This design was run with a modified .lib file in place of the original IHP SG13G2 PDK's. Gate delays, capacitances and power were changed (see the excerpt below), so these are not the results of the original IHP SG13G2. The PDK's .lef, .gds and wire RC files are unchanged.

<file path="config.mk">
export PLATFORM = ihp-sg13g2
export DESIGN_NAME = unsigned_restoring_divider_8
export DESIGN_NICKNAME = d
export VERILOG_FILES = /design/src/rtl/div_pkg.sv /design/src/rtl/unsigned_restoring_divider_8_step.sv /design/src/rtl/unsigned_restoring_divider_8.sv
export SDC_FILE = /design/constraint.sdc
export NUM_CORES = 1
export LEC_CHECK = 0
export BUFFER_PORTS_ARGS = -buffer_cell sg13g2_buf_2
export CORE_ASPECT_RATIO = 0.8
export CORE_MARGIN = 24
export CORE_UTILIZATION = 45
export CTS_CLUSTER_DIAMETER = 120
export CTS_CLUSTER_SIZE = 4
export DETAILED_ROUTE_END_ITERATION = 10
export LIB_FILES = /design/modified/sg13g2_stdcell_typ_1p20V_25C.lib
export PLACE_DENSITY = 0.76
export SLEW_MARGIN = 10
export SYNTH_ARGS = -nofsm -noshare
export SYNTH_HDL_FRONTEND = slang
export SYNTH_SLANG_ARGS = --single-unit
</file>
<file path="constraint.sdc">
create_clock -name clk -period 1.2 [get_ports clk]
set_input_delay 0.06 -clock clk [delete_from_list [all_inputs] [get_ports clk]]
set_output_delay 0.06 -clock clk [all_outputs]
set_load 0.005 [all_outputs]
</file>
<file path="src/rtl/div_pkg.sv">
// Shared types and sizing for the restoring divider.
// State encoding plus default width and step-counter width.
package div_pkg;

  typedef enum logic [1:0] {
    IDLE,
    RUN,
    DONE
  } state_e;

  localparam int DIV_W  = 8;
  localparam int DIV_CW = $clog2(DIV_W);

endpackage

</file>
<file path="src/rtl/unsigned_restoring_divider_8_step.sv">
// One restoring-division step: shift in a dividend bit,
// subtract the divisor when it fits.
module div_step #(
  parameter int W = 8
) (
  input  logic [W-1:0] p,
  input  logic         zb,
  input  logic [W-1:0] y,
  output logic [W-1:0] p_n,
  output logic         qb
);

  logic [W:0] t;
  logic [W:0] yx;

  assign t  = {p, zb};
  assign yx = {1'b0, y};
  assign qb = (t >= yx);

  // Both results are below y, so the top bit is always zero.
  assign p_n = qb ? W'(t - yx) : W'(t);

endmodule

</file>
<file path="src/rtl/unsigned_restoring_divider_8.sv">
// Sequential 2W/W unsigned restoring divider, one quotient bit per cycle.
// Define APPROX_DIV_TRUNC_EN to skip the low L quotient bits.
module unsigned_restoring_divider_8
  import div_pkg::*;
#(
  parameter int W = DIV_W,
  parameter int L = 2
) (
  input  logic           clk,
  input  logic           rst,
  input  logic           in_valid,
  output logic           in_ready,
  input  logic [2*W-1:0] z,
  input  logic [W-1:0]   y,
  output logic           out_valid,
  input  logic           out_ready,
  output logic [W-1:0]   q,
  output logic [W-1:0]   r,
  output logic           ovf,
  output logic           dz
);

  localparam int CW = (W > 1) ? $clog2(W) : 1;

`ifdef APPROX_DIV_TRUNC_EN
  localparam logic [CW-1:0] LAST = CW'(L);
`else
  localparam logic [CW-1:0] LAST = '0;
`endif

  if (L < 0 || L >= W) begin : g_bad_l
    $error("L must satisfy 0 <= L < W");
  end

  state_e        state_q, state_d;
  logic [CW-1:0] cnt_q, cnt_d;
  logic [W-1:0]  y_q, y_d;
  logic [W-1:0]  zlo_q, zlo_d;
  logic [W-1:0]  p_q, p_d;
  logic [W-1:0]  quo_q, quo_d;
  logic          sp_ovf_q, sp_ovf_d;
  logic          sp_dz_q, sp_dz_d;
  logic          out_valid_q, out_valid_d;
  logic [W-1:0]  q_q, q_d;
  logic [W-1:0]  r_q, r_d;
  logic          ovf_q, ovf_d;
  logic          dz_q, dz_d;

  logic [W-1:0]  z_hi;
  logic [W-1:0]  step_p;
  logic          step_qb;
  logic [W-1:0]  res_q;
  logic [W-1:0]  res_r;

  assign z_hi      = z[2*W-1:W];
  assign in_ready  = (state_q == IDLE);
  assign out_valid = out_valid_q;
  assign q         = q_q;
  assign r         = r_q;
  assign ovf       = ovf_q;
  assign dz        = dz_q;

  div_step #(.W(W)) u_step (
    .p   (p_q),
    .zb  (zlo_q[W-1]),
    .y   (y_q),
    .p_n (step_p),
    .qb  (step_qb)
  );

  always_comb begin
    res_q = quo_q;
    res_r = p_q;
`ifdef APPROX_DIV_TRUNC_EN
    // Only W-L bits were produced; realign and drop the remainder.
    res_q = quo_q << L;
    res_r = '0;
`endif
    if (sp_dz_q) begin
      res_q = '1;
      res_r = '1;
    end else if (sp_ovf_q) begin
      res_q = '1;
      res_r = '0;
    end
  end

  always_comb begin
    state_d     = state_q;
    cnt_d       = cnt_q;
    y_d         = y_q;
    zlo_d       = zlo_q;
    p_d         = p_q;
    quo_d       = quo_q;
    sp_ovf_d    = sp_ovf_q;
    sp_dz_d     = sp_dz_q;
    out_valid_d = out_valid_q;
    q_d         = q_q;
    r_d         = r_q;
    ovf_d       = ovf_q;
    dz_d        = dz_q;
    unique case (state_q)
      IDLE: begin
        if (in_valid) begin
          y_d      = y;
          zlo_d    = z[W-1:0];
          p_d      = z_hi;
          quo_d    = '0;
          cnt_d    = CW'(W - 1);
          sp_dz_d  = (y == '0);
          sp_ovf_d = (y != '0) && (z_hi >= y);
          if ((y == '0) || (z_hi >= y)) begin
            state_d = DONE;
          end else begin
            state_d = RUN;
          end
        end
      end
      RUN: begin
        p_d   = step_p;
        quo_d = {quo_q[W-2:0], step_qb};
        zlo_d = zlo_q << 1;
        cnt_d = cnt_q - 1'b1;
        if (cnt_q == LAST) begin
          state_d = DONE;
        end
      end
      DONE: begin
        if (!out_valid_q) begin
          out_valid_d = 1'b1;
          q_d         = res_q;
          r_d         = res_r;
          ovf_d       = sp_ovf_q;
          dz_d        = sp_dz_q;
        end else if (out_ready) begin
          out_valid_d = 1'b0;
          state_d     = IDLE;
        end
      end
      default: state_d = IDLE;
    endcase
  end

  always_ff @(posedge clk) begin
    if (rst) begin
      state_q     <= IDLE;
      cnt_q       <= '0;
      y_q         <= '0;
      zlo_q       <= '0;
      p_q         <= '0;
      quo_q       <= '0;
      sp_ovf_q    <= 1'b0;
      sp_dz_q     <= 1'b0;
      out_valid_q <= 1'b0;
      q_q         <= '0;
      r_q         <= '0;
      ovf_q       <= 1'b0;
      dz_q        <= 1'b0;
    end else begin
      state_q     <= state_d;
      cnt_q       <= cnt_d;
      y_q         <= y_d;
      zlo_q       <= zlo_d;
      p_q         <= p_d;
      quo_q       <= quo_d;
      sp_ovf_q    <= sp_ovf_d;
      sp_dz_q     <= sp_dz_d;
      out_valid_q <= out_valid_d;
      q_q         <= q_d;
      r_q         <= r_d;
      ovf_q       <= ovf_d;
      dz_q        <= dz_d;
    end
  end

endmodule
</file>
<file path="ihp-sg13g2_excerpts/config.mk">
# Some lines of ihp-sg13g2/config.mk
# The design's config.mk overrides what is set with ?=.
export DONT_USE_CELLS += \
sg13g2_lgcp_1 \
sg13g2_sighold \
sg13g2_slgcp_1 \
sg13g2_dfrbp_2
export IO_PLACER_V ?= Metal2
export IO_PLACER_H ?= Metal3
export MIN_ROUTING_LAYER    ?= Metal2
export MAX_ROUTING_LAYER    ?= Metal5
</file>
<file path="ihp-sg13g2_excerpts/tech.lef">
# Some lines of ihp-sg13g2/lef/sg13g2_tech.lef
LAYER Metal2
  TYPE ROUTING ;
  DIRECTION VERTICAL ;
  PITCH 0.48 ;
  WIDTH 0.20 ;
END Metal2
LAYER Metal3
  TYPE ROUTING ;
  DIRECTION HORIZONTAL ;
  PITCH 0.42 ;
  WIDTH 0.20 ;
END Metal3
LAYER Metal4
  TYPE ROUTING ;
  DIRECTION VERTICAL ;
  PITCH 0.48 ;
  WIDTH 0.20 ;
END Metal4
LAYER Metal5
  TYPE ROUTING ;
  DIRECTION HORIZONTAL ;
  PITCH 0.42 ;
  WIDTH 0.20 ;
END Metal5
# Some lines of ihp-sg13g2/lef/sg13g2_stdcell.lef
SITE CoreSite
  CLASS CORE ;
  SIZE 0.48 BY 3.78 ;
END CoreSite
</file>
<file path="ihp-sg13g2_excerpts/setRC.tcl">
# Some lines of ihp-sg13g2/setRC.tcl
# Resistance in kohm and capacitance in pF, per um of wire. Final timing uses extracted values instead.
set_layer_rc -layer Metal2 -resistance 2.53519E-03 -capacitance 1.69121E-04
set_layer_rc -layer Metal3 -resistance 1.54329E-03 -capacitance 1.82832E-04
set_layer_rc -layer Metal4 -resistance 6.31424E-04 -capacitance 1.66454E-04
set_layer_rc -layer Metal5 -resistance 6.84051E-04 -capacitance 8.57431E-05
set_wire_rc -signal -resistance 2.07259E-03 -capacitance 1.73072E-04
set_wire_rc -clock -resistance 2.48603E-03 -capacitance 1.44812E-04
</file>
<file path="ihp-sg13g2_excerpts/modified/cells.lib">
/* modified .lib (not the original values) */
/* Excerpt of the modified library that the flow read. It holds, for a selection of cell families,
   the type with the most total area after synthesis (run 1). It also covers part of the worst setup
   path after layout (run 1). Delay tables are given for some arcs of that path, cut to the rows and
   columns near its slews and loads. Where several tables fit an arc's edges, the slowest sets its
   delay; tables that set no delay on this path are left out. The other tables are samples, cut to
   their first index points. Other cells, attributes and tables are omitted. */
/* /design/modified/sg13g2_stdcell_typ_1p20V_25C.lib (modified) */
library (sg13g2_stdcell_typ_1p20V_25C) {
  delay_model : table_lookup;
  capacitive_load_unit (1,pf);
  leakage_power_unit : "1pW";
  time_unit : "1ns";
  voltage_unit : "1V";
  input_threshold_pct_fall : 50;
  input_threshold_pct_rise : 50;
  nom_voltage : 1.2;
  output_threshold_pct_fall : 50;
  output_threshold_pct_rise : 50;
  slew_lower_threshold_pct_fall : 20;
  slew_lower_threshold_pct_rise : 20;
  slew_upper_threshold_pct_fall : 80;
  slew_upper_threshold_pct_rise : 80;
  power_lut_template (POWER_7x7ds1) {
    variable_1 : input_transition_time;
    variable_2 : total_output_net_capacitance;
  }
  lu_table_template (TIMING_DELAY_7x7ds1) {
    variable_1 : input_net_transition;
    variable_2 : total_output_net_capacitance;
  }
  power_lut_template (passive_POWER_7x1ds1) {
    variable_1 : input_transition_time;
  }
  cell (sg13g2_a21oi_1) {
    area : 9.072;
    cell_leakage_power : 92.7264;
    pin (Y) {
      direction : "output";
      function : "!((A1*A2)+B1)";
      internal_power () {
        related_pin : "B1";
        rise_power (POWER_7x7ds1) {
          index_1 ("0.0186, 0.0966");
          index_2 ("0.001, 0.0234, 0.039");
          values ( \
            "0.00244731, 0.00293559, 0.00289055", \
            "0.00238244, 0.00266401, 0.00271643" \
          );
        }
      }
    }
    pin (A1) {
      direction : "input";
      capacitance : 0.00244128;
    }
    pin (A2) {
      direction : "input";
      capacitance : 0.00247009;
    }
    pin (B1) {
      direction : "input";
      capacitance : 0.00233141;
    }
  }
  cell (sg13g2_a221oi_1) {
    area : 14.5152;
    pin (Y) {
      direction : "output";
      function : "!((A1*A2)+(B1*B2)+C1)";
      timing () {
        related_pin : "B1";
        timing_sense : negative_unate;
        timing_type : combinational;
        when : "(A1 * !A2 * B2 * !C1)";
        cell_rise (TIMING_DELAY_7x7ds1) {
          index_1 ("0.0186, 0.0966");
          index_2 ("0.001, 0.0234");
          values ( \
            "0.0677593, 0.210325", \
            "0.0866945, 0.231425" \
          );
        }
      }
    }
    pin (A1) {
      direction : "input";
      capacitance : 0.00240291;
    }
    pin (A2) {
      direction : "input";
      capacitance : 0.002432;
    }
    pin (B1) {
      direction : "input";
      capacitance : 0.00236887;
    }
    pin (B2) {
      direction : "input";
      capacitance : 0.00244668;
    }
    pin (C1) {
      direction : "input";
      capacitance : 0.00231328;
    }
  }
  cell (sg13g2_and2_1) {
    area : 9.072;
    cell_leakage_power : 161.004;
    pin (X) {
      direction : "output";
      function : "(A*B)";
      timing () {
        related_pin : "A";
        timing_sense : positive_unate;
        timing_type : combinational;
        cell_fall (TIMING_DELAY_7x7ds1) {
          index_1 ("0.0186, 0.0966");
          index_2 ("0.001, 0.0234, 0.039, 0.0648");
          values ( \
            "0.0445406, 0.0887154, 0.116305, 0.161653", \
            "0.0710506, 0.116327, 0.144028, 0.189419" \
          );
        }
      }
    }
    pin (A) {
      direction : "input";
      capacitance : 0.00246628;
    }
    pin (B) {
      direction : "input";
      capacitance : 0.00246004;
    }
  }
  cell (sg13g2_buf_1) {
    area : 7.2576;
    cell_leakage_power : 119.142;
    pin (X) {
      direction : "output";
      function : "A";
      timing () {
        related_pin : "A";
        timing_sense : positive_unate;
        timing_type : combinational;
        cell_fall (TIMING_DELAY_7x7ds1) {
          index_1 ("0.0186, 0.0966");
          index_2 ("0.001, 0.0234");
          values ( \
            "0.031619, 0.0647346", \
            "0.0512888, 0.0852816" \
          );
        }
      }
    }
    pin (A) {
      direction : "input";
      capacitance : 0.00156174;
    }
  }
  cell (sg13g2_dfrbpq_1) {
    area : 48.9888;
    cell_leakage_power : 449.254;
    pin (Q) {
      direction : "output";
      function : "IQ";
      timing () {
        related_pin : "CLK";
        timing_sense : non_unate;
        timing_type : rising_edge;
        cell_rise (TIMING_DELAY_7x7ds1) {
          index_1 ("0.0186, 0.0966");
          index_2 ("0.0234, 0.039, 0.0648");
          values ( \
            "0.157305, 0.188059, 0.239087", \
            "0.184388, 0.215225, 0.265999" \
          );
        }
      }
    }
    pin (CLK) {
      direction : "input";
      capacitance : 0.00218805;
      internal_power () {
        rise_power (passive_POWER_7x1ds1) {
          index_1 ("0.0186, 0.0966");
          values ( \
            "0.00983165, 0.00948784" \
          );
        }
      }
    }
    pin (D) {
      direction : "input";
      capacitance : 0.0011215;
    }
    pin (RESET_B) {
      direction : "input";
      capacitance : 0.00401846;
    }
    ff (IQ,IQN) {
      clear : "RESET_B'";
      clocked_on : "CLK";
      next_state : "D";
    }
  }
  cell (sg13g2_inv_1) {
    area : 5.4432;
    cell_leakage_power : 59.853;
    pin (Y) {
      direction : "output";
      function : "!(A)";
      timing () {
        related_pin : "A";
        timing_sense : negative_unate;
        timing_type : combinational;
        cell_rise (TIMING_DELAY_7x7ds1) {
          index_1 ("0.0186, 0.0966, 0.174");
          index_2 ("0.001, 0.0234, 0.039");
          values ( \
            "0.0129558, 0.053485, 0.0807263", \
            "0.025095, 0.0802488, 0.108575", \
            "0.0311594, 0.101449, 0.133079" \
          );
        }
      }
    }
    pin (A) {
      direction : "input";
      capacitance : 0.00200722;
    }
  }
  cell (sg13g2_mux2_1) {
    area : 18.144;
    cell_leakage_power : 241.412;
    pin (X) {
      direction : "output";
      function : "(!S*A0)+(S*A1)";
      timing () {
        related_pin : "A0";
        timing_sense : positive_unate;
        timing_type : combinational;
        cell_rise (TIMING_DELAY_7x7ds1) {
          index_1 ("0.0186, 0.0966");
          index_2 ("0.001, 0.0234, 0.039");
          values ( \
            "0.0785401, 0.148746, 0.192875", \
            "0.113845, 0.184382, 0.228606" \
          );
        }
      }
    }
    pin (A0) {
      direction : "input";
      capacitance : 0.00233566;
    }
    pin (A1) {
      direction : "input";
      capacitance : 0.00242307;
    }
    pin (S) {
      direction : "input";
      capacitance : 0.00424226;
    }
  }
  cell (sg13g2_nand2_1) {
    area : 7.2576;
    cell_leakage_power : 56.8719;
    pin (Y) {
      direction : "output";
      function : "!(A*B)";
      timing () {
        related_pin : "A";
        timing_sense : negative_unate;
        timing_type : combinational;
        cell_rise (TIMING_DELAY_7x7ds1) {
          index_1 ("0.0186, 0.0966, 0.174");
          index_2 ("0.001, 0.0234, 0.039");
          values ( \
            "0.0140852, 0.0538534, 0.0806595", \
            "0.0270975, 0.0802981, 0.10806", \
            "0.0335912, 0.101251, 0.132329" \
          );
        }
      }
    }
    pin (A) {
      direction : "input";
      capacitance : 0.00271277;
    }
    pin (B) {
      direction : "input";
      capacitance : 0.00279943;
    }
  }
  cell (sg13g2_nor2_1) {
    area : 7.2576;
    cell_leakage_power : 56.388;
    pin (Y) {
      direction : "output";
      function : "!(A+B)";
      internal_power () {
        related_pin : "B";
        rise_power (POWER_7x7ds1) {
          index_1 ("0.0186, 0.0966, 0.174");
          index_2 ("0.001, 0.0234, 0.039");
          values ( \
            "0.00242614, 0.00287993, 0.00288265", \
            "0.00233554, 0.00260482, 0.0026434", \
            "0.0025029, 0.0025808, 0.00260147" \
          );
        }
      }
    }
    pin (A) {
      direction : "input";
      capacitance : 0.00240214;
    }
    pin (B) {
      direction : "input";
      capacitance : 0.00230606;
    }
  }
  cell (sg13g2_nor4_1) {
    area : 10.8864;
    pin (Y) {
      direction : "output";
      function : "!(A+B+C+D)";
      timing () {
        related_pin : "B";
        timing_sense : negative_unate;
        timing_type : combinational;
        cell_rise (TIMING_DELAY_7x7ds1) {
          index_1 ("0.0186, 0.0966");
          index_2 ("0.001, 0.0234, 0.039");
          values ( \
            "0.0932173, 0.317365, 0.471289", \
            "0.114269, 0.33945, 0.493876" \
          );
        }
      }
    }
    pin (A) {
      direction : "input";
      capacitance : 0.00235953;
    }
    pin (B) {
      direction : "input";
      capacitance : 0.00237237;
    }
    pin (C) {
      direction : "input";
      capacitance : 0.00234814;
    }
    pin (D) {
      direction : "input";
      capacitance : 0.00223775;
    }
  }
  cell (sg13g2_o21ai_1) {
    area : 9.072;
    cell_leakage_power : 146.902;
    pin (Y) {
      direction : "output";
      function : "!((A1+A2)*B1)";
      timing () {
        related_pin : "A2";
        timing_sense : negative_unate;
        timing_type : combinational;
        cell_fall (TIMING_DELAY_7x7ds1) {
          index_1 ("0.0186, 0.0966, 0.174");
          index_2 ("0.001, 0.0234, 0.039");
          values ( \
            "0.0322444, 0.109612, 0.162245", \
            "0.0513038, 0.138368, 0.191681", \
            "0.0617225, 0.162075, 0.217915" \
          );
        }
      }
    }
    pin (A1) {
      direction : "input";
      capacitance : 0.00252866;
    }
    pin (A2) {
      direction : "input";
      capacitance : 0.00250545;
    }
    pin (B1) {
      direction : "input";
      capacitance : 0.00240722;
    }
  }
  cell (sg13g2_or3_1) {
    area : 12.7008;
    cell_leakage_power : 112.169;
    pin (X) {
      direction : "output";
      function : "(A+B+C)";
      timing () {
        related_pin : "A";
        timing_sense : positive_unate;
        timing_type : combinational;
        cell_rise (TIMING_DELAY_7x7ds1) {
          index_1 ("0.0186, 0.0966");
          index_2 ("0.001, 0.0234");
          values ( \
            "0.0387338, 0.0793182", \
            "0.0632652, 0.104086" \
          );
        }
      }
    }
    pin (A) {
      direction : "input";
      capacitance : 0.00186785;
    }
    pin (B) {
      direction : "input";
      capacitance : 0.00181989;
    }
    pin (C) {
      direction : "input";
      capacitance : 0.00173022;
    }
  }
  cell (sg13g2_tiehi) {
    area : 7.2576;
    cell_leakage_power : 52.2595;
    pin (L_HI) {
      direction : "output";
      function : "1";
    }
  }
  cell (sg13g2_xnor2_1) {
    area : 14.5152;
    cell_leakage_power : 128.546;
    pin (Y) {
      direction : "output";
      function : "!(A^B)";
      timing () {
        related_pin : "A";
        timing_sense : non_unate;
        timing_type : combinational;
        cell_rise (TIMING_DELAY_7x7ds1) {
          index_1 ("0.0186, 0.0966, 0.174");
          index_2 ("0.001, 0.0234");
          values ( \
            "0.042429, 0.145404", \
            "0.0639115, 0.170495", \
            "0.0772568, 0.192166" \
          );
        }
      }
    }
    pin (A) {
      direction : "input";
      capacitance : 0.00567801;
    }
    pin (B) {
      direction : "input";
      capacitance : 0.00513919;
    }
  }
}
</file>
(results with the modified .lib)
The excerpt's cells in the synthesized netlist (run 1):

Cells by type
* dfrbpq_1: count 58, total area 2841.4 µm²
* a21oi_1: count 43, total area 390.1 µm²
* nor2_1: count 53, total area 384.7 µm²
* nand2_1: count 52, total area 377.4 µm²
* o21ai_1: count 22, total area 199.6 µm²
* buf_1: count 25, total area 181.4 µm²
* a221oi_1: count 12, total area 174.2 µm²
* nor4_1: count 14, total area 152.4 µm²
* inv_1: count 17, total area 92.5 µm²
* xnor2_1: count 4, total area 58.1 µm²
* and2_1: count 6, total area 54.4 µm²
* or3_1: count 3, total area 38.1 µm²
* mux2_1: count 1, total area 18.1 µm²
* tiehi: count 1, total area 7.3 µm²
* types not in the excerpt (15): count 112, total area 1202.4 µm²
* all cells: count 423, total area 6172.1 µm²

Worst setup path after layout (run 1), arc by arc:

Extracted parasitics: loads include the wires, and delays are computed at the effective capacitance, not at the whole load.

* path kind: register -> register
* launch clock arrival: 0.1609 ns

Arcs
* dfrbpq_1: pins CLK to Q, transitions rise to rise, input wire delay 0.0000 ns, input slew 0.0143 ns, output load 0.0270 pF, cell delay 0.1628 ns
* nor2b_1: pins B_N to Y, transitions rise to rise, input wire delay 0.0001 ns, input slew 0.0820 ns, output load 0.0135 pF, cell delay 0.1450 ns
* o21ai_1: pins A2 to Y, transitions rise to fall, input wire delay 0.0001 ns, input slew 0.1104 ns, output load 0.0148 pF, cell delay 0.1081 ns
* nor4_1: pins B to Y, transitions fall to rise, input wire delay 0.0001 ns, input slew 0.0840 ns, output load 0.0051 pF, cell delay 0.1518 ns
* a221oi_1: pins C1 to Y, transitions rise to fall, input wire delay 0.0000 ns, input slew 0.1218 ns, output load 0.0065 pF, cell delay 0.0528 ns
* and2_1: pins A to X, transitions fall to fall, input wire delay 0.0000 ns, input slew 0.0639 ns, output load 0.0333 pF, cell delay 0.1219 ns
* buf_1: pins A to X, transitions fall to fall, input wire delay 0.0008 ns, input slew 0.0864 ns, output load 0.0111 pF, cell delay 0.0639 ns
* a221oi_1: pins B1 to Y, transitions fall to rise, input wire delay 0.0000 ns, input slew 0.0265 ns, output load 0.0046 pF, cell delay 0.0927 ns
* a221oi_1: pins B2 to Y, transitions rise to fall, input wire delay 0.0000 ns, input slew 0.0913 ns, output load 0.0023 pF, cell delay 0.0596 ns

* arrival time: 1.1207 ns
* required time: 1.2707 ns
* setup slack: 0.1500 ns

(results with the modified .lib)
==> out/results.tsv, run 1 <==
stage	metric	value	unit
setup_path	Setup CP Type	flop to flop	
placed_design	Detail Placement HPWL	9870	um
hold_path	hold depth	3	
grt	vias in the first global route	3238	
placed_design	placed cells	527	
die	Initial Util	46.3	%
clock_tree	Clock Sinks	58	
die	# rows	27	
synthesis	Synth cell types	29	
sta	final slew viol count	0	
finish	post-route cell area	7390	sq um
sta	unrepaired setup endpoints after global routing	no	
setup_path	type of origin of the critical path	flop	
routing	wire per inst	22.9	um
setup_path	crit path launch	y_q[6]	
power_and_ir_drop	VDD IR-drop max	4270	uV
hold_path	hold endpoint	y_q[4]	
clock_tree	clock latency on the worst-skew pair	0.16	ns
setup_path	most frequent CP cell	a221oi_1	
hold_path	Hold Crit Class	primary input to flop	
sta	final setup skew	0.00372	ns
sta	final setup violation count	0	
grt	Total Routing Usage GR	6.46	%
die	die height	153	um
synthesis	Syn Area/Cell	14.6	sq um
placed_design	port bufs	47	
hold_path	min-delay src	y[4]	
routing	Final ANT Viol Nets	0	
finish	Finished Layout Cells	554	
setup_path	Reg-to-Reg End	p_q[1]	
clock_tree	root buffer selected by CTS	buf_4	
setup_path	slowest stage delay, CP	0.16	ns
outcome	run status	finished, violations left	
setup_path	CP Data Required Time	1.27	ns
synthesis	sequential share of the synthesized area	46.0	%
setup_path	largest fanout on the critical path	8	
sta	hold_ws	0.0140	ns
sta	final worst path period share	87.5	%
run	total of max-cap violations	0	
sta	Max transition margin	90.2	%
setup_path	Worst R2R Path Depth	8	
finish	Final Net Count	578	
setup_path	Reg2Reg Setup Slack	0.15	ns
synthesis	post-synthesis register bit count	58	
grt	initial antenna violation count	0	
routing	Initial DRT Pass Iterations	4	
setup_path	Worst Setup End Kind	flop	
clock_tree	Longest Clk Path Bufs	2	
die	total die area	27300	sq um
placed_design	gp weighted congestion	0.484	
synthesis	mapped cell area	6170	sq um
clock_tree	H-tree Lvls	4	
sta	Final Hold Violating Endpoints	0	
routing	DR iter-0 viols	229	
placed_design	area post-placement	6910	sq um
setup_path	CP cell instances	nor2b_1, o21ai_1, nor4_1, a221oi_1, and2_1, buf_1, a221oi_1, a221oi_1	
power_and_ir_drop	Pwr Density	659	nW/um^2
outcome	failing checks	fanout limit	
setup_path	Critical Path AT	1.12	ns
sta	Sum Neg Setup Slack	0	ns
routing	DRC	0	
clock_tree	Worst-path clk slew	0.01	ns
clock_tree	CTS tree	done	
finish	antenna cells	0	
synthesis	Syn. warnings	1	
finish	share of layout cells above drive strength 1	12.5	%
finish	synthesis-to-finish area growth	19.7	%
routing	via total after detailed routing	3232	
setup_path	Reg-to-Reg Start	y_q[6]	
grt	first-pass GRT wire length	20300	um
grt	Overflow after GRT	0	
sta	min cycle time layout	1.05	ns
die	TAP cells	0	
sta	Worst Tran Pin Value	0.245	ns
synthesis	Post-Syn Instances	423	
clock_tree	cts bufs inserted	17	
routing	final WL	12700	um
die	core region area	13300	sq um
grt	largest net degree at the start of global routing	17	
routing	Via density	5.83	
die	num ports	48	
sta	Fmax	952	MHz
die	Die Span X	179	um
power_and_ir_drop	LEAKAGE	0.359	uW
sta	max-fanout violation count	1	
setup_path	Slowest cell on crit path	dfrbpq_1	
## critical path: cells and delay by family, from the launching register on
| kind | cells | cell delay, ns |
|---|---|---|
| simple gates | 3 | 0.42 |
| buf+inv | 1 | 0.06 |
| flops | 1 | 0.16 |
| compound gates | 4 | 0.31 |
## final cells by class
type | instances | area (sq um)
fillers | 780 | 5940
multi-input cells | 316 | 2920
flip-flops and latches | 58 | 2840
repair buffers | 82 | 691
tie cells | 58 | 421
clock buffers | 17 | 392
inverters | 17 | 92.5
clock inverters | 6 | 32.7
## flip-flops by register name (all words and copies together), names as in the netlist
name       count
r              8
ovf            1
quo_q          8
zlo_q          8
out_valid      1
state_q        2
y_q            8
dz             1
sp_ovf_q       1
cnt_q          3
q              8
p_q            8
sp_dz_q        1
## cell usage after synthesis
cell,instances,area [sq um]
nand3b_1,4,50.8
xnor2_1,4,58.1
or3_1,3,38.1
nand2b_1,12,109
nand3_1,6,54.4
mux2_1,1,18.1
nand2_1,52,377
tiehi,1,7.26
a21oi_2,1,14.5
a21o_1,6,76.2
inv_1,17,92.5
dfrbpq_1,58,2840
and3_1,2,25.4
nor3_1,37,336
a221oi_1,12,174
a22oi_1,14,152
buf_8,6,142
and4_1,1,14.5
buf_1,25,181
nand4_1,2,21.8
nor2b_1,16,145
o21ai_1,22,200
nor2_1,53,385
nor2b_2,1,12.7
nor4_1,14,152
and2_1,6,54.4
a21oi_1,43,390
or2_1,3,27.2
nor4_2,1,21.8
## kinds of logic (layout without fill, tap and decap cells)
family                    Yosys count  after routing  share of synthesized area [%]
DFF                                58             58                           46.0
AOI/OAI and AO/OA                  98             98                           16.3
and+or+nand+nor                   213            213                           29.6
xor gates and xnor gates            4              4                          0.941
other                               1             58                          0.118
buffers and inverters              48            122                           6.73
muxes                               1              1                          0.294
## worst max path at each step
stage | endpoint | slack [ns] | cells after the start
after floorplan | p_q[0] | 0.30 | 8
after CTS | p_q[1] | 0.11 | 8
after global placement | p_q[0] | 0.17 | 8
after global routing | p_q[1] | 0.05 | 8
final | p_q[1] | 0.15 | 8
after detailed placement | p_q[1] | 0.11 | 8
## power breakdown
| part | internal, uW | switching (uW) |
|---|---|---|
| registers | 2560 | 102 |
| logic | 376 | 502 |
| clock network | 846 | 478 |
| total | 3790 | 1080 |
## cells in the final DEF (no fill, tap or decap)
master and count:
buf_1 33, and2_1 6, tiehi 58, nor4_2 1
nor2_1 53, or3_1 3, a21o_1 6, buf_8 16
nand3b_1 4, nor3_1 36, nand4_1 2, a221oi_1 12
nand2_1 52, nor3_2 1, a22oi_1 14, and4_1 1
dlygate4sd3_1 1, nor2b_2 1, o21ai_1 22, buf_4 1
mux2_1 1, a21oi_2 1, nand2b_1 12, inv_1 23
and3_1 2, xnor2_1 4, nor4_1 14, or2_1 3
dfrbpq_1 58, buf_2 48, nor2b_1 16, a21oi_1 43
nand3_1 6
## routing by layer
layer | routed length (um) | part of all wire, % | track usage (%)
Metal5 | 0 | 0 | 0
Metal2 | 6880 | 54 | 16.7
Metal4 | 430 | 3.4 | 0.0812
Metal3 | 5360 | 42 | 9.76
## stage by stage
stage,worst slack [ns],total power (uW),util [%]
final,0.150,4870,55.4
after global routing,0.0490,5140,55.4
after CTS,0.107,4900,55.2
after detailed placement,0.114,3530,51.9
after global placement,0.165,3500,51.9
after floorplan,0.304,3290,-
## repair_timing
action	CTS	global route
endpoints found under the setup margin	0	2
hold buffers	1	0
setup buffers	0	3
endpoints found under the hold margin	1	0
resized for setup	0	1
No activity file was read; power rests on OpenSTA's default activity.
==> run 2, diff against run 1 <==
--- a/config.mk
+++ b/config.mk
@@ -10,11 +10,9 @@
 export CORE_MARGIN = 24
 export CORE_UTILIZATION = 45
 export CTS_CLUSTER_DIAMETER = 120
-export CTS_CLUSTER_SIZE = 4
 export DETAILED_ROUTE_END_ITERATION = 10
 export LIB_FILES = /design/modified/sg13g2_stdcell_typ_1p20V_25C.lib
-export PLACE_DENSITY = 0.76
-export SLEW_MARGIN = 10
+export PLACE_DENSITY = 0.7
 export SYNTH_ARGS = -nofsm -noshare
 export SYNTH_HDL_FRONTEND = slang
 export SYNTH_SLANG_ARGS = --single-unit
(results with the modified .lib)
==> run 2 against run 1 <==
- the run still ends with fanout limit unresolved
- worst setup slack worse by 0.054 ns
- non-clock buffer count decreased by 1
- clock power about the same
- routed wire length is 0.49% lower
- sequential share of layout area is 0.076 points higher
- sequential power about the same
- final cell count is 0.18% lower
- critical path depth unchanged
- die area unchanged
- critical endpoint is now p_q[4]
- largest power group unchanged
==> out/results.tsv, run 2 (synthesis results as in run 1) <==
stage	metric	value	unit
setup_path	Reg-to-Reg Start	y_q[0]	
sta	fin worst setup slack	0.0963	ns
clock_tree	CTS tree	done	
clock_tree	Worst-path clk slew	0.02	ns
setup_path	worst path bufs/invs	1	
placed_design	Detail Placement HPWL	9970	um
clock_tree	H-tree Lvls	4	
routing	wire per inst	22.8	um
die	TAP cells	0	
hold_path	Hold Crit Class	primary input to flop	
setup_path	Worst R2R Path Depth	8	
routing	via total after detailed routing	3219	
setup_path	CP cell instances	nor2b_2, a221oi_1, a21oi_2, a221oi_1, and2_1, buf_1, a221oi_1, a221oi_1	
setup_path	most frequent CP cell	a221oi_1	
setup_path	crit path launch	y_q[0]	
setup_path	Setup CP Type	flop to flop	
sta	final slew viol count	0	
die	total die area	27300	sq um
power_and_ir_drop	Final Total Pwr	4880	uW
grt	vias in the first global route	3280	
sta	Sum Neg Setup Slack	0	ns
die	num ports	48	
routing	DRC	0	
power_and_ir_drop	LEAKAGE	0.356	uW
sta	max-fanout violation count	1	
power_and_ir_drop	VDD IR-drop max	7260	uV
clock_tree	Longest Clk Path Bufs	2	
sta	final setup skew	0.00558	ns
die	Initial Util	46.3	%
setup_path	Reg-to-Reg End	p_q[4]	
finish	synthesis-to-finish area growth	19.4	%
setup_path	Reg2Reg Setup Slack	0.1	ns
grt	Total Routing Usage GR	6.44	%
setup_path	Worst Setup End Kind	flop	
clock_tree	clock latency on the worst-skew pair	0.16	ns
run	total of max-cap violations	0	
clock_tree	Clock Sinks	58	
sta	final worst path period share	92.0	%
setup_path	Slowest cell on crit path	a221oi_1	
die	core region area	13300	sq um
finish	antenna cells	0	
sta	Max transition margin	88.6	%
clock_tree	Post-CTS Setup Bufs	0	
die	# rows	27	
grt	first-pass GRT wire length	20100	um
setup_path	largest fanout on the critical path	8	
outcome	run status	finished, violations left	
placed_design	DP Worst Slack	0.133	ns
grt	largest net degree at the start of global routing	17	
power_and_ir_drop	Pwr Density	662	nW/um^2
sta	Final Hold Violating Endpoints	0	
routing	Via density	5.82	
setup_path	slowest stage delay, CP	0.18	ns
setup_path	CP Data Required Time	1.27	ns
grt	Overflow after GRT	0	
setup_path	crit path to	p_q[4]	
finish	Final Net Count	577	
routing	Initial DRT Pass Iterations	4	
sta	final setup violation count	0	
placed_design	gp weighted congestion	0.483	
placed_design	port bufs	47	
sta	Fmax	906	MHz
clock_tree	cts bufs inserted	17	
routing	Final ANT Viol Nets	0	
sta	unrepaired setup endpoints after global routing	no	
finish	Fillers	793	
sta	Worst Tran Pin Value	0.287	ns
grt	initial antenna violation count	0	
finish	share of layout cells above drive strength 1	12.3	%
setup_path	Critical Path AT	1.17	ns
die	Die Span X	179	um
finish	commonest cells after routing, fill and taps aside	58 x dfrbpq_1, 58 x tiehi, 53 x nor2_1	
die	die height	153	um
setup_path	type of origin of the critical path	flop	
routing	DR iter-0 viols	178	
clock_tree	root buffer selected by CTS	buf_4	
outcome	failing checks	fanout limit	
setup_path	Worst path depth	8	
routing	final WL	12600	um
sta	min cycle time layout	1.10	ns
setup_path	family with the most delay on the worst path	compound AO/OA/AOI/OAI gates	
## run 2: area by class of cell
class / count / area (sq um) / area share (%)
flip-flops and latches: 58 / 2840 / 38.5
clock inverters: 6 / 32.7 / 0.443
inverters: 17 / 92.5 / 1.26
tie cells: 58 / 421 / 5.71
multi-input cells: 316 / 2910 / 39.5
repair buffers: 81 / 684 / 9.28
clock buffers: 17 / 392 / 5.32
## run 2: through the flow
stage	cell area [sq um]	util, %	hold slack (ns)	std cells
after floorplan	6590	-	0.126	480
after global placement	6930	52.0	0.175	529
after detailed placement	6930	52.0	0.175	529
after CTS	7360	55.2	0.00318	552
after global routing	7370	55.3	0.00343	553
final	7370	55.3	0.00934	553
## run 2: repair_timing
action | in CTS | in global routing
gates resized for setup | 0 | 0
hold buffers | 0 | 1
endpoints found under the hold margin | 0 | 1
setup endpoints to repair | 0 | 0
## run 2: how the worst min path moves through the flow
| stage | startpoint | to | slack (ns) | cells past startpoint |
|---|---|---|---|---|
| final | rst | quo_q[4] | 0.009 | 2 |
| after global routing | y[1] | y_q[1] | 0.003 | 3 |
| after CTS | y[5] | y_q[5] | 0.003 | 3 |
| after detailed placement | y[2] | y_q[2] | 0.18 | 3 |
| after global placement | y[2] | y_q[2] | 0.18 | 3 |
| after floorplan | y[0] | y_q[0] | 0.13 | 2 |
## run 2: layer usage
| layer | wire length [um] | GRT usage, % |
|---|---|---|
| Metal3 | 5530 | 10.3 |
| Metal2 | 6670 | 16.0 |
| Metal5 | 0 | 0 |
| Metal4 | 406 | 0 |
## run 2: report_power, final
| group | switching (uW) | total (uW) | internal [uW] |
|---|---|---|---|
| Sequential | 103 | 2670 | 2560 |
| Clock | 497 | 1340 | 846 |
| Combinational | 496 | 868 | 373 |
==> run 3, diff against run 2 <==
--- a/config.mk
+++ b/config.mk
@@ -5,6 +5,7 @@
 export SDC_FILE = /design/constraint.sdc
 export NUM_CORES = 1
 export LEC_CHECK = 0
+export ABC_AREA = 1
 export BUFFER_PORTS_ARGS = -buffer_cell sg13g2_buf_2
 export CORE_ASPECT_RATIO = 0.8
 export CORE_MARGIN = 24
(results with the modified .lib)
==> run 3 against run 2 <==
- the flow still finishes with violations (fanout limit)
- non-clock buffer count is 9 lower
- global-route usage is 0.40 points lower
- clock skew is 0.0022 ns lower
- clock-buffer cell count stayed put
- first-iteration DRC count is 20% lower
- die area is 5.2% lower
- sequential share of layout area is 2.1 points higher
- routed wire length is 12% lower
- power is 18% higher
- worst setup slack better by 0.17 ns
- maximum frequency is 18% higher
- final cell count is 6.1% lower
- critical path type unchanged
- critical endpoint is now p_q[0]
- largest power group unchanged
==> out/results.tsv, run 3 <==
stage	metric	value	unit
clock_tree	Post-CTS Setup Bufs	0	
routing	DRC	0	
grt	initial antenna violation count	0	
routing	DR iter-0 viols	143	
routing	via total after detailed routing	2757	
die	die height	149	um
sta	final setup violation count	0	
synthesis	Post-Syn Instances	385	
setup_path	type of origin of the critical path	flop	
setup_path	CP Data Required Time	1.27	ns
grt	first-pass GRT wire length	17800	um
outcome	failing checks	fanout limit	
sta	final worst path period share	77.7	%
synthesis	simple-gate share of the synthesized area	15.3	%
routing	Top Metal Used	Metal4	
synthesis	main area contributors after synthesis	dfrbpq_1 50%, o21ai_1 9.0%, a21oi_1 7.9%, inv_1 5.6%, nand2_1 4.7%	
sta	final setup skew	0.00340	ns
setup_path	most frequent CP cell	nand2_2	
run	total of max-cap violations	0	
routing	final WL	11100	um
sta	Max transition margin	94.1	%
power_and_ir_drop	Pwr Density	824	nW/um^2
placed_design	gp weighted congestion	0.484	
setup_path	Slowest cell on crit path	dfrbpq_1	
routing	Metal3 routed WL	4590	um
finish	share of layout cells above drive strength 1	16.0	%
synthesis	post-synthesis xor/xnor area fraction	2.79	%
grt	Overflow after GRT	0	
clock_tree	Clock Sinks	58	
clock_tree	clock latency on the worst-skew pair	0.16	ns
synthesis	biggest area consumer among synthesized cells	dfrbpq_1	
grt	Total Routing Usage GR	6.04	%
sta	max-fanout violation count	1	
clock_tree	H-tree Lvls	4	
setup_path	slowest stage delay, CP	0.15	ns
finish	antenna cells	0	
placed_design	port bufs	47	
routing	WL Metal4	199	um
finish	most common cell after layout, fill and taps aside	inv_1	
synthesis	share of the synthesized area in the top cell type	49.6	%
routing	Initial DRT Pass Iterations	4	
routing	wire per inst	21.4	um
synthesis	Top FF cell, synth	dfrbpq_1	
clock_tree	root buffer selected by CTS	buf_4	
setup_path	Critical Path AT	1.01	ns
synthesis	sequential share of the synthesized area	49.6	%
synthesis	mapped cell area	5730	sq um
routing	wl on Metal2	6330	um
routing	Via density	5.31	
clock_tree	CTS tree	done	
power_and_ir_drop	LEAKAGE	0.333	uW
finish	Final Net Count	543	
synthesis	main combinational cell family by area after synthesis	compound AO/OA/AOI/OAI gates	
placed_design	placed cells	495	
setup_path	Worst Setup End Kind	flop	
sta	min cycle time layout	0.933	ns
clock_tree	Worst-path clk slew	0.02	ns
sta	Fmax	1070	MHz
clock_tree	cts bufs inserted	17	
die	Die Span X	174	um
sta	final slew viol count	0	
synthesis	area fraction in compound gates after synthesis	20.7	%
placed_design	Detail Placement HPWL	8800	um
synthesis	Syn. warnings	1	
die	Initial Util	46.3	%
sta	Sum Neg Setup Slack	0	ns
synthesis	Syn Area/Cell	14.9	sq um
synthesis	mux contribution to synthesized area	2.22	%
setup_path	CP cell instances	inv_4, nor2_1, a21oi_2, inv_2, nand2_2, nand2_2, nand2_2, nand2_2, nand2_2, nand2_2, nand2_2, nand3_1, nand3_1, nand3_1, buf_1, nand3_1, nand3_1, nand2_1, a21oi_1	
sta	unrepaired setup endpoints after global routing	no	
die	total die area	25900	sq um
grt	largest net degree at the start of global routing	17	
synthesis	post-synthesis register bit count	58	
sta	Final Hold Violating Endpoints	0	
die	TAP cells	0	
outcome	run status	finished, violations left	
setup_path	Setup CP Type	flop to flop	
finish	commonest cells after routing, fill and taps aside	65 x inv_1, 58 x dfrbpq_1, 58 x tiehi	
synthesis	most numerous cell in the Yosys netlist	inv_1	
synthesis	Synth cell types	25	
grt	vias in the first global route	2812	
finish	Finished Layout Cells	519	
die	# rows	26	
finish	synthesis-to-finish area growth	22.2	%
sta	Worst Tran Pin Value	0.149	ns
power_and_ir_drop	VDD IR-drop max	9430	uV
synthesis	synth cell count leaders	59 x inv_1, 58 x dfrbpq_1, 57 x o21ai_1, 50 x a21oi_1, 37 x nand2_1	
routing	Final ANT Viol Nets	0	
setup_path	largest fanout on the critical path	8	
clock_tree	Longest Clk Path Bufs	2	
hold_path	Hold Crit Class	primary input to flop	
die	core region area	12400	sq um
die	num ports	48	
[run 3: cell types whose count changed after synthesis, sizes merged, moves of 6 or more]
cell / delta
nor2: -39
buf: -13
nor3: -29
nor4: -13
o21ai: +35
inv: +45
a22oi: -6
a221oi: -12
a21oi: +12
nand2b: +6
mux2: +6
nor2b: -17
[run 3: logic make-up (layout without fill, tap and decap cells)]
family,after synthesis,count (layout)
buffers and inverters,80,157
multiplexers,7,7
flip-flops,58,58
other,1,58
AND/OR/NAND/NOR,104,104
XOR/XNOR,11,11
AO/OA/AOI/OAI,124,124
[run 3: path summary, 6_finish.rpt]
path	endpoint	depth (start not counted)	start	slack (ns)
worst max register to register	p_q[0]	19	p_q[0]	0.27
worst min register to register	q[2]	2	q[2]	0.19
worst max-delay path	p_q[0]	19	p_q[0]	0.27
worst min-delay path	y_q[0]	3	y[0]	0.02
[run 3: cell type report]
cell class / count / area (sq um)
clock buffer: 17 / 392
clock inverter: 6 / 32.7
fill: 707 / 5360
inverter: 62 / 350
multi-input combinational: 246 / 2340
sequential: 58 / 2840
tie: 58 / 421
timing repair buffer: 72 / 617
[run 3: worst max-delay path, delay by kind of cell (launching register included)]
kind,cells,cell delay [ns]
AO/OA/AOI/OAI,2,0.08
buffers and inverters,3,0.12
flip-flops,1,0.15
AND/OR/NAND/NOR,14,0.51
[run 3: per-stage QoR]
stage | power, uW | util, % | hold WS [ns] | worst slack (ns) | instance area, sq um
6_report | 5770 | 56.6 | 0.0237 | 0.267 | 7000
3_3_place_gp | 4400 | 53.1 | 0.153 | 0.334 | 6560
4_1_cts | 5800 | 56.6 | 0.0178 | 0.278 | 7000
2_1_floorplan | 4080 | - | 0.129 | 0.401 | 6140
5_1_grt | 6130 | 56.6 | 0.00616 | 0.184 | 7000
3_5_place_dp | 4460 | 53.1 | 0.156 | 0.291 | 6560
[run 3: metal layers]
layer | vias up | global-route usage, %
Metal3 | 43 | 8.84
Metal4 | 0 | 0
Metal5 | - | 0
Metal1 | 1510 | -
Metal2 | 1204 | 16.3
[run 3: power breakdown]
part | total, uW | internal, uW | switching (uW)
clock | 1310 | 846 | 466
combinational | 1500 | 589 | 912
sequential | 2960 | 2790 | 162
total | 5770 | 4230 | 1540
[run 3: timing repair]
item | in CTS | in global routing
setup endpoints to repair | 0 | 0
resized for setup | 0 | 0
endpoints found under the hold margin | 3 | 0
hold buffers | 1 | 0
